$ cat src/rtl/writeback_stage.sv
// writeback_stage: MEM->WB pipeline register and result formatter.
// Formats load data (byte/half lane select with sign or zero extension),
// selects the final result from ALU, load data or PC+4, and registers it
// together with the register-file write controls. The register file commits
// on the following negedge, so decode sees the value in the same cycle.
// Also keeps a free-running count of instructions captured into WB.
// Byte-lane handling assumes a 32-bit datapath.
module writeback_stage #(
  parameter int DATA_WIDTH    = 32,
  parameter int ADDRESS_WIDTH = 5
) (
  input  logic                     clk,
  input  logic                     rst,
  input  logic                     stall,
  input  logic                     flush,
  input  logic                     valid_m,
  input  logic                     reg_write_m,
  input  logic [1:0]               result_src_m,
  input  logic [2:0]               funct3_m,
  input  logic [ADDRESS_WIDTH-1:0] rd_m,
  input  logic [DATA_WIDTH-1:0]    alu_result_m,
  input  logic [DATA_WIDTH-1:0]    read_data_m,
  input  logic [DATA_WIDTH-1:0]    pc_plus4_m,
  output logic                     valid_w,
  output logic                     reg_write_w,
  output logic [ADDRESS_WIDTH-1:0] rd_w,
  output logic [DATA_WIDTH-1:0]    result_w,
  output logic [31:0]              retired
);

  // Result select encodings; 2'b11 falls through to the ALU result.
  localparam logic [1:0] SRC_ALU  = 2'b00;
  localparam logic [1:0] SRC_LOAD = 2'b01;
  localparam logic [1:0] SRC_PC4  = 2'b10;

  // RV32I load funct3 encodings; reserved codes load the full word.
  localparam logic [2:0] F3_LB  = 3'b000;
  localparam logic [2:0] F3_LH  = 3'b001;
  localparam logic [2:0] F3_LBU = 3'b100;
  localparam logic [2:0] F3_LHU = 3'b101;

  logic [7:0]               w_byte;
  logic [15:0]              w_half;
  logic [DATA_WIDTH-1:0]    w_load;
  logic [DATA_WIDTH-1:0]    w_result;
  logic                     w_write_en;

  logic                     r_valid;
  logic                     r_reg_write;
  logic [ADDRESS_WIDTH-1:0] r_rd;
  logic [DATA_WIDTH-1:0]    r_result;
  logic [31:0]              r_retired;

  // Pick the addressed byte and half out of the aligned memory word.
  always_comb begin
    // NOTE: every variable gets a default first so no path can infer a latch.
    w_byte = read_data_m[7:0];
    w_half = read_data_m[15:0];
    case (alu_result_m[1:0])
      2'd0:    w_byte = read_data_m[7:0];
      2'd1:    w_byte = read_data_m[15:8];
      2'd2:    w_byte = read_data_m[23:16];
      default: w_byte = read_data_m[31:24];
    endcase
    // Halfword lane comes from the upper address bit only; bit 0 is ignored,
    // so misaligned halves silently read the enclosing aligned half.
    if (alu_result_m[1]) begin
      w_half = read_data_m[31:16];
    end
  end

  // Extend the selected lane according to the load type.
  always_comb begin
    w_load = read_data_m;
    case (funct3_m)
      F3_LB:   w_load = {{24{w_byte[7]}}, w_byte};
      F3_LBU:  w_load = {24'h000000, w_byte};
      F3_LH:   w_load = {{16{w_half[15]}}, w_half};
      F3_LHU:  w_load = {16'h0000, w_half};
      default: w_load = read_data_m;
    endcase
  end

  // Final result mux; only the load path is formatted.
  always_comb begin
    w_result = alu_result_m;
    case (result_src_m)
      SRC_ALU:  w_result = alu_result_m;
      SRC_LOAD: w_result = w_load;
      SRC_PC4:  w_result = pc_plus4_m;
      default:  w_result = alu_result_m;
    endcase
  end

  // Writes to x0 and writes from bubbles are never issued.
  assign w_write_en = valid_m & reg_write_m & (rd_m != '0);

  // Pipeline register: reset > flush (bubble) > stall (hold) > capture.
  always_ff @(posedge clk) begin
    // NOTE: non-blocking assignments so every register samples pre-edge values.
    if (rst) begin
      r_valid     <= 1'b0;
      r_reg_write <= 1'b0;
      r_rd        <= '0;
      r_result    <= '0;
    end else if (flush) begin
      r_valid     <= 1'b0;
      r_reg_write <= 1'b0;
      r_rd        <= '0;
      r_result    <= '0;
    end else if (!stall) begin
      r_valid     <= valid_m;
      r_reg_write <= w_write_en;
      r_rd        <= rd_m;
      r_result    <= w_result;
    end
  end

  // Retired count: bumps on every capture of a real instruction, wraps freely.
  always_ff @(posedge clk) begin
    if (rst) begin
      r_retired <= 32'h0;
    end else if (!flush && !stall) begin
      r_retired <= r_retired + {31'h0, valid_m};
    end
  end

  assign valid_w     = r_valid;
  assign reg_write_w = r_reg_write;
  assign rd_w        = r_rd;
  assign result_w    = r_result;
  assign retired     = r_retired;

endmodule

$ cat config.mk
export PLATFORM = ihp-sg13g2
export DESIGN_NAME = writeback_stage
export DESIGN_NICKNAME = d
export VERILOG_FILES = /design/src/rtl/writeback_stage.sv
export SDC_FILE = /design/constraint.sdc
export NUM_CORES = 1
export LEC_CHECK = 0
export BUFFER_PORTS_ARGS = -buffer_cell sg13g2_buf_2
export CAP_MARGIN = 20
export CORE_MARGIN = 25
export CORE_UTILIZATION = 52
export DETAILED_ROUTE_END_ITERATION = 10
export PLACE_DENSITY = 0.79
export RECOVER_POWER = 50
export SETUP_SLACK_MARGIN = 0.2
export SLEW_MARGIN = 10
export SYNTH_ARGS = -nofsm -noshare
export SYNTH_HDL_FRONTEND = slang
export SYNTH_SLANG_ARGS = --single-unit
$ cat constraint.sdc
create_clock -name clk -period 1.5 [get_ports clk]
set_input_delay 0.15 -clock clk [delete_from_list [all_inputs] [get_ports clk]]
set_output_delay 0.15 -clock clk [all_outputs]
set_load 0.02 [all_outputs]
; After elaboration in Yosys (flattened, before gate mapping)
; Index checks and enable logic that the tools add are counted.
[totals]
register_bits = 71
inputBits = 112
elab_cells = 26
[classes]
addsub = 1
eq_ne = 7
n_mux = 4
bitwise_logic = 2
reduce_logical = 7
[ops]
columns = operator, n
row1 = $pmux W32 S4, 1
row2 = $pmux W32 S2, 1
row3 = $add A32 B1 Y32, 1
row4 = $pmux W8 S3, 1
row5 = $mux W16, 1
row6 = $eq A3 B3 Y1 const B, 2
row7 = $reduce_bool A5 Y1, 1
row8 = $eq A2 B1 Y1 const B, 2
row9 = $eq A2 B2 Y1 const B, 2
row10 = $eq A3 B1 Y1 const B, 1
row11 = $logic_not A3 Y1, 1
row12 = $and A1 B1 Y1, 2
row13 = $logic_not A1 Y1, 2
row14 = $logic_not A2 Y1, 1
row15 = $reduce_or A2 Y1, 1
row16 = $logic_and A1 B1 Y1, 1

; Longest topological paths before layout
; Gate-level depths: netlist of run 1.
[depth]
word_depth = 4
depth_mapped = 8
mapped_depth_nobuf = 5

; Worst setup path after synthesis of run 1
; No wires, ideal clock.
[synth_path]
path_type = register -> register
from = register r_retired[14], in the netlist retired[14]
to = register r_retired[27], in the netlist retired[27]
arrival_time_ns = 1.086
slack_ns = 0.290
path_stages_with_launch = 7
path_cell_list = dfrbpq_1 -> and4_1 -> and4_1 -> buf_2 -> nand3_1 -> or3_1 -> a21oi_1
[synth_between]
elab_chain_cells = 1
[synth_lines]
columns = element, line_no
row1 = "start, declared", 52  ; logic [31:0] r_retired;
row2 = "start signal, assigned", 124  ; r_retired <= r_retired + {31'h0, valid_m};
row3 = $add A32 B1 Y32, 124
; No other way between the ends.
; A chain may end at the register's enable or synchronous reset.

; Final worst setup path of run 1
[layout_path]
from = register r_retired[20], in the netlist retired[20]
to = register r_retired[31], in the netlist retired[31]
; Same word-level chain as after synthesis.

==> impl_metrics.tcl, run 1 <==
set metrics [dict create \
    p_total_mw 4.56 \
    netlist_instances 557 \
    timing.critical_path.mode_cell "nand4_1" \
    grt.overflow.total 0 \
    port_buffers 182 \
    ant_nets 0 \
    synthXorXnorAreaFrac 0.0495 \
    drt-total-wl_um 24700 \
    io_pins 183 \
    start_util 0.536 \
    critPathLaunchType "flop" \
    finalClockSkew_ns 0.00757 \
    drv_slew 0 \
    die_h_um 178 \
    slowest_stage "dfrbpq_1" \
    die_w_um 178 \
    taps 0 \
    grt_pass1_wl_um 36000 \
    status "complete, but fails checks" \
    ctsHtreeMaxLevel 4 \
    insertion_delay_ns 0.33 \
    cts_tree "built" \
    cts_buffers 17 \
    final_common_cell "buf_1" \
    synth_seq_cells 71 \
    grt_pass1_vias 5145 \
    viasPerCell 5.90 \
    timing.fmax_mhz 766 \
    dr.pass1.iters 4 \
    crit_chain "nand4_1, nor4_2, nand4_1, buf_4, or3_1, a21oi_1" \
    dr_wl_metal4_um 1350 \
    placed_cell_area_um2 10800 \
    critPathKind "reg -> reg" \
    rows 33 \
    post-place-ws_ns 0.0786 \
    clock_tree.root_cell "buf_4" \
    drt-initial-drc-count 467 \
    finalNonFillerCells 872 \
    rrSetupSlack_ns 0.20 \
    cp_max_fo 5 \
    muxShareOfSynthArea 0.0751 \
    yosysWarnings 1 \
    core_um2 15900 \
    hold_viol 0 \
    cts_max_path_buffers 2 \
    seq_area_frac_synth 0.409 \
    rr_worst_depth 6 \
    min_path_type "in -> reg" \
    hold-path-cell-count 3 \
    layout_common_cells "buf_1 (138), buf_2 (126), tiehi (71), dfrbpq_1 (62), a221oi_1 (60)" \
    gp_routability_congestion 0.595 \
    setup_violations 0 \
    die_area_um2 31700 \
    crit_required_ns 1.71 \
    syn_area_per_cell_um2 15.3 \
    num_antenna_cells 0 \
    synth-compound-area-share 0.196 \
    routedWlPerCell_um 28.4 \
    drv_fanout 1 \
    fin_crit_ns 1.30 \
    netlist_area_um2 8510 \
    layout-drive-gt1-share 0.181 \
    rsz0062_at_grt "yes" \
    leakage_nw 342 \
    num_vias 5147 \
    maxCapViolations 0 \
    hpwlAfterDp_um 20500 \
    metal2_length_um 13300 \
    cpPeakStageDelay_ns 0.24 \
    max-slew-margin-rel 0.866 \
    grt_max_degree 17 \
    yosysUniqueCellTypes 30 \
    clk_pin_slew_ns 0.03 \
    route.metal3.wl_um 10100 \
    syn_to_final_growth_pct 33.5 \
    clock_sinks 71 \
    timing.final.crit_share 0.870 \
    cp-end-kind "flop" \
    synth_comb_area_leader "simple AND/OR/NAND/NOR gates" \
    fin_ws_ns 0.195 \
    worst-slew-pin-transition_ns 0.336 \
    synthFlopType "dfrbpq_1" \
    ir_drop_v 0.00873 \
    final_cell_area_um2 11400 \
    worstPathArrival_ns 1.51 \
    synthSimpleGateAreaFrac 0.198 \
    p_per_area_nw_per_um2 402 \
    grt_usage 0.102 \
    drc 0 \
    violations "max-fanout violations" \
    nNetsFinal 977 \
    fin_setup_tns_ns 0 \
    antenna_found_initial 0 \
    place_inst 827 \
]
-- worst max-delay path: cells and delay by family (launching register included) --
| kind | cells | cell delay [ns] |
|---|---|---|
| AOI/OAI and AO/OA | 1 | 0.08 |
| buffers and inverters | 1 | 0.11 |
| DFF | 1 | 0.24 |
| and+or+nand+nor | 4 | 0.75 |
-- cell type report --
type / instances / area, µm²
tie: 71 / 515
inverter: 37 / 201
clock inverter: 9 / 49.0
multi-input combinational: 395 / 4420
sequential: 71 / 3490
timing repair buffer: 272 / 2290
clock buffer: 17 / 392
fill: 799 / 4510
-- final timing paths --
| kind | start | end |
|---|---|---|
| max | retired[20] | retired[31] |
| min | rd_m[3] | rd_w[3] |
| max reg2reg | retired[20] | retired[31] |
| min reg2reg | rd_w[3] | rd_w[3] |
-- sequential cells by signal (all words and copies together), names as in the netlist --
| register | count |
|---|---|
| rd_w | 5 |
| retired | 32 |
| reg_write_w | 1 |
| valid_w | 1 |
| result_w | 32 |
-- through the flow --
stage                util  hold WS [ns]
floorplan               -         0.265
global placement    0.680         0.290
finish              0.716        0.0142
global route        0.716       0.00642
CTS                 0.712       -0.0130
detailed placement  0.680         0.294
-- Yosys cell counts, types with 3 or more instances --
| cell type | n | share of area |
|---|---|---|
| and2_1 | 25 | 0.027 |
| or3_1 | 3 | 0.0045 |
| buf_2 | 7 | 0.0075 |
| a21o_1 | 10 | 0.015 |
| xnor2_1 | 6 | 0.010 |
| buf_1 | 44 | 0.038 |
| nor3_1 | 10 | 0.011 |
| nor2b_1 | 19 | 0.020 |
| nand4_1 | 11 | 0.014 |
| and4_1 | 3 | 0.0051 |
| a21oi_1 | 25 | 0.027 |
| nand2b_1 | 27 | 0.029 |
| o21ai_1 | 37 | 0.039 |
| nand3_1 | 20 | 0.021 |
| nand2_1 | 22 | 0.019 |
| xor2_1 | 23 | 0.039 |
| dfrbpq_1 | 71 | 0.41 |
| nor2_1 | 45 | 0.038 |
| a22oi_1 | 10 | 0.013 |
| a221oi_1 | 60 | 0.10 |
| inv_1 | 37 | 0.024 |
| mux2_1 | 31 | 0.066 |
-- report_power, final --
| group | internal [mW] | switching, mW | total, mW |
|---|---|---|---|
| registers | 2.61 | 0.0166 | 2.63 |
| clock network | 0.821 | 0.545 | 1.37 |
| logic | 0.255 | 0.310 | 0.565 |
-- repair_timing --
| item | 4_1_cts | 5_1_grt |
|---|---|---|
| setup endpoints to repair | 14 | 25 |
| hold endpoints to repair | 4 | 8 |
| resized for setup | 7 | 11 |
| setup buffers | 6 | 9 |
| pin swaps | 7 | 8 |
-- per-layer routing --
metal / GRT usage / share of wire
Metal2: 0.273 / 0.54
Metal3: 0.150 / 0.41
Metal4: 0.00158 / 0.055
Metal5: 0 / 0
-- cell families after synthesis --
| logic type | count (synthesis) |
|---|---|
| flops | 71 |
| other cells | 1 |
| xor+xnor | 29 |
| mux | 33 |
| simple gates | 191 |
| buf+inv | 90 |
| compound gates | 142 |
No activity file was read; power rests on OpenSTA's default activity.
==> run 2, diff against run 1 <==
- CORE_ASPECT_RATIO: not set -> 0.9
- CORE_UTILIZATION: 52 -> 47
- PLACE_DENSITY: 0.79 -> 0.75
- clock period: 1.5 -> 1.15 ns (I/O delays scaled with it)
==> impl_metrics.tcl, run 2 (synthesized netlist as in run 1, its figures left out) <==
set metrics [dict create \
    worst-slew-pin-transition_ns 0.258 \
    grt_max_degree 17 \
    grt_usage 0.0965 \
    drt-total-wl_um 24900 \
    insertion_delay_ns 0.29 \
    layout_common_cells "buf_2 (152), buf_1 (139), tiehi (71), a221oi_1 (60), dfrbpq_1 (54)" \
    timing.fmax_mhz 799 \
    critPathKind "reg -> reg" \
    taps 0 \
    syn_to_final_growth_pct 44.5 \
    viasPerCell 5.63 \
    placed_cell_area_um2 11300 \
    p_per_area_nw_per_um2 590 \
    num_vias 5119 \
    rsz0062_at_grt "yes" \
    gp_routability_congestion 0.605 \
    status "complete, but fails checks" \
    final_common_cell "buf_2" \
    cp-end-kind "flop" \
    violations "max-fanout violations, negative setup slack" \
    clk_pin_slew_ns 0.03 \
    die_area_um2 34100 \
    dr.pass1.iters 5 \
    hpwlAfterDp_um 20400 \
    p_total_mw 7.26 \
    layout-drive-gt1-share 0.232 \
    fin_ws_ns -0.102 \
    drc 0 \
    nNetsFinal 1008 \
    drv_slew 0 \
    finalClockSkew_ns 0.00744 \
    port_buffers 182 \
    rows 33 \
    ir_drop_v 0.00618 \
    hold_viol 0 \
    timing.final.crit_share 1.09 \
    drt-initial-drc-count 352 \
    n_fill_cell 869 \
    start_util 0.483 \
    io_pins 183 \
    final_cell_area_um2 12300 \
    max-slew-margin-rel 0.897 \
    clock_sinks 71 \
    worstPathArrival_ns 1.42 \
    die_h_um 178 \
    antenna_found_initial 0 \
    clock_tree.root_cell "buf_8" \
    fin_crit_ns 1.25 \
    grt.overflow.total 0 \
    critPathLaunchType "flop" \
    min_path_type "in -> reg" \
    num_antenna_cells 0 \
    cts_max_path_buffers 2 \
    ant_nets 0 \
    cts_buffers 17 \
    core_um2 17600 \
    drv_fanout 1 \
    maxCapViolations 0 \
    cp_max_fo 3 \
    cts_tree "built" \
    leakage_nw 416 \
    grt_pass1_wl_um 36900 \
    crit_required_ns 1.31 \
    ctsHtreeMaxLevel 4 \
    die_w_um 192 \
    routedWlPerCell_um 27.4 \
    grt_pass1_vias 5288 \
    setup_violations 14 \
]
run 2: cell types whose count changed in the layout (fill, tap and decap cells not counted), sizes merged:
cell,before,now
buf,285,321
dlygate4sd3,4,5
run 2: repair_timing:
action	4_1_cts	5_1_grt
setup endpoints to repair	26	32
hold buffers	5	0
pin swaps	6	12
setup buffers	0	5
endpoints found under the hold margin	3	0
gates resized for setup	6	17
run 2: critical path: stages, from the launching register on:
cell      delay, ns
dfrbpq_2       0.18
and4_1         0.19
and4_2         0.22
buf_2          0.11
nand3_1        0.11
buf_1          0.10
or3_1          0.14
a21oi_1        0.08
run 2: per-stage QoR:
stage / TNS, ns / hold slack [ns] / instances / setup WS [ns] / utilization
finish: -0.535 / 0.0326 / 909 / -0.102 / 0.698
floorplan: 0 / 0.230 / 627 / 0.0264 / -
CTS: -0.117 / 0.00407 / 904 / -0.0331 / 0.694
global route: -2.06 / 0.0226 / 909 / -0.178 / 0.698
global placement: -0.0254 / 0.292 / 867 / -0.0154 / 0.639
detailed placement: -0.526 / 0.298 / 867 / -0.0875 / 0.639
run 2: cell type report:
class	instances	area [µm²]	share of cell area
clock buffers	23	793	0.0645
tie cells	71	515	0.0419
repair buffers	303	2770	0.225
flip-flops and latches	71	3510	0.285
multi-input cells	395	4460	0.363
inverters	37	203	0.0165
clock inverters	9	49.0	0.00399
run 2: final timing paths:
kind	startpoint	to	slack (ns)	cells after the start
worst max register to register	retired[11]	retired[27]	-0.10	7
worst min-delay path	rd_m[4]	rd_w[4]	0.03	3
worst min register to register	result_w[24]	result_w[24]	0.30	2
worst max-delay path	retired[11]	retired[27]	-0.10	7
run 2: metal layers:
| layer | wire (µm) | share of wire | track usage |
|---|---|---|---|
| Metal4 | 958 | 0.039 | 0.00106 |
| Metal5 | 15 | 0.00060 | 0 |
| Metal2 | 13100 | 0.53 | 0.245 |
| Metal3 | 10800 | 0.44 | 0.151 |
run 2: power by group:
group,total [mW],internal (mW),switching (mW)
sequential,3.44,3.42,0.0209
clock,3.06,2.16,0.899
combinational,0.760,0.353,0.407
==> run 3, diff against run 2 <==
- CORE_UTILIZATION: 47 -> 52
- PLACE_DENSITY: 0.75 -> 0.79
- clock period: 1.15 -> 1.28 ns (I/O delays scaled with it)
==> impl_metrics.tcl, run 3 (synthesized netlist as in run 1, its figures left out) <==
set metrics [dict create \
    layout-drive-gt1-share 0.216 \
    route.metal3.wl_um 10800 \
    num_vias 5236 \
    clk_pin_slew_ns 0.04 \
    drv_fanout 1 \
    finalClockSkew_ns 0.00799 \
    ant_nets 0 \
    status "complete, but fails checks" \
    dr_wl_metal4_um 1390 \
    ir_drop_v 0.00598 \
    die_w_um 185 \
    drt-initial-drc-count 365 \
    taps 0 \
    drc 0 \
    power.switching_fraction 0.193 \
    min_path_type "in -> reg" \
    drv_slew 0 \
    maxCapViolations 0 \
    rows 31 \
    cts_buffers 17 \
    fin_crit_ns 1.37 \
    cp_max_fo 4 \
    grt_usage 0.104 \
    port_buffers 182 \
    grt_pass1_wl_um 36700 \
    setup_violations 11 \
    highest_layer "Metal5" \
    layout_common_cells "buf_1 (139), buf_2 (139), tiehi (71), a221oi_1 (60), dfrbpq_1 (54)" \
    die_h_um 171 \
    drt-total-wl_um 25100 \
    gp_routability_congestion 0.601 \
    pwr-share-clk 0.309 \
    start_util 0.540 \
    worst-slew-pin-transition_ns 0.222 \
    critPathLaunchType "flop" \
    core_um2 15700 \
    switchingPower_mw 1.05 \
    syn_to_final_growth_pct 38.2 \
    metal2_length_um 13000 \
    grt_max_degree 17 \
    p_int_mw 4.39 \
    place_inst 831 \
    critPathKind "reg -> reg" \
    routedWlPerCell_um 28.1 \
    cp-end-kind "flop" \
    violations "max-fanout violations, negative setup slack" \
    clock_sinks 71 \
    final_util 0.747 \
    p_per_area_nw_per_um2 462 \
    timing.final.crit_share 1.07 \
    dr.pass1.iters 5 \
    holdWs_ns 0.0444 \
    die_area_um2 31700 \
    io_pins 183 \
    antenna_found_initial 0 \
    cts_tree "built" \
    num_antenna_cells 0 \
    hpwlAfterDp_um 20100 \
    grt.overflow.total 0 \
    rsz0062_at_grt "yes" \
    worstPathArrival_ns 1.58 \
    timing.fmax_mhz 733 \
    p_seq_frac 0.567 \
    cts_max_path_buffers 2 \
    fin_ws_ns -0.0852 \
    finalNonFillerCells 894 \
    p_comb_frac 0.124 \
    crit_required_ns 1.49 \
    clock_tree.root_cell "buf_4" \
    viasPerCell 5.86 \
    max-slew-margin-rel 0.912 \
    leakage_nw 313 \
    nNetsFinal 993 \
    hold_viol 0 \
    ctsHtreeMaxLevel 4 \
    n_fill_cell 797 \
    grt_pass1_vias 5270 \
    insertion_delay_ns 0.33 \
]
[run 3: layer usage]
layer	up-vias	GRT usage
Metal5	-	0
Metal4	3	0.0102
Metal3	203	0.155
Metal2	2396	0.265
Metal1	2634	-
[run 3: critical path, stage by stage (launching register included)]
cell and delay [ns]:
dfrbpq_2 0.20, nand4_1 0.16, buf_1 0.11, buf_1 0.07, buf_1 0.06, buf_1 0.06
buf_1 0.06, buf_1 0.06, buf_1 0.07, buf_1 0.07, buf_2 0.08, nor3_2 0.10
xnor2_1 0.11, nor2_1 0.04
[run 3: area by class of cell]
cell class | count | area [µm²] | area share
Tie cell | 71 | 515 | 0.0438
Timing Repair Buffer | 288 | 2590 | 0.221
Multi-Input combinational cell | 395 | 4460 | 0.379
Sequential cell | 71 | 3510 | 0.298
Clock buffer | 23 | 435 | 0.0370
Inverter | 37 | 201 | 0.0171
Clock inverter | 9 | 49.0 | 0.00417
[run 3: final timing paths]
path	to	cells past startpoint	start	slack, ns
setup reg to reg	retired[5]	13	retired[3]	-0.09
setup / recovery	retired[5]	13	retired[3]	-0.09
hold / removal	retired[0]	4	flush	0.04
hold reg to reg	rd_w[0]	2	rd_w[0]	0.30
[run 3: stage by stage]
| stage | instance area [µm²] | TNS, ns | total power [mW] | setup WS (ns) |
|---|---|---|---|---|
| floorplan | 9080 | 0 | 3.49 | 0.152 |
| finish | 11800 | -0.375 | 5.44 | -0.0852 |
| CTS | 11700 | 0 | 5.46 | 0.0414 |
| detailed placement | 10900 | 0 | 3.77 | 0.0161 |
| global route | 11800 | -1.98 | 5.63 | -0.166 |
| global placement | 10900 | 0 | 3.75 | 0.0723 |
[run 3: timing repair]
item | in CTS | in global routing
resized for setup | 6 | 21
setup buffers | 18 | 7
hold buffers | 6 | 0
hold endpoints to repair | 6 | 0
pin swaps | 13 | 12
setup endpoints to repair | 24 | 27
[run 3: power by group through the flow]
stage	Sequential (mW)	Combinational [mW]	Clock, mW
floorplan	3.14	0.350	0
global placement	3.11	0.641	0
detailed placement	3.12	0.657	0
CTS	3.08	0.673	1.70
global route	3.08	0.739	1.81
finish	3.08	0.676	1.68
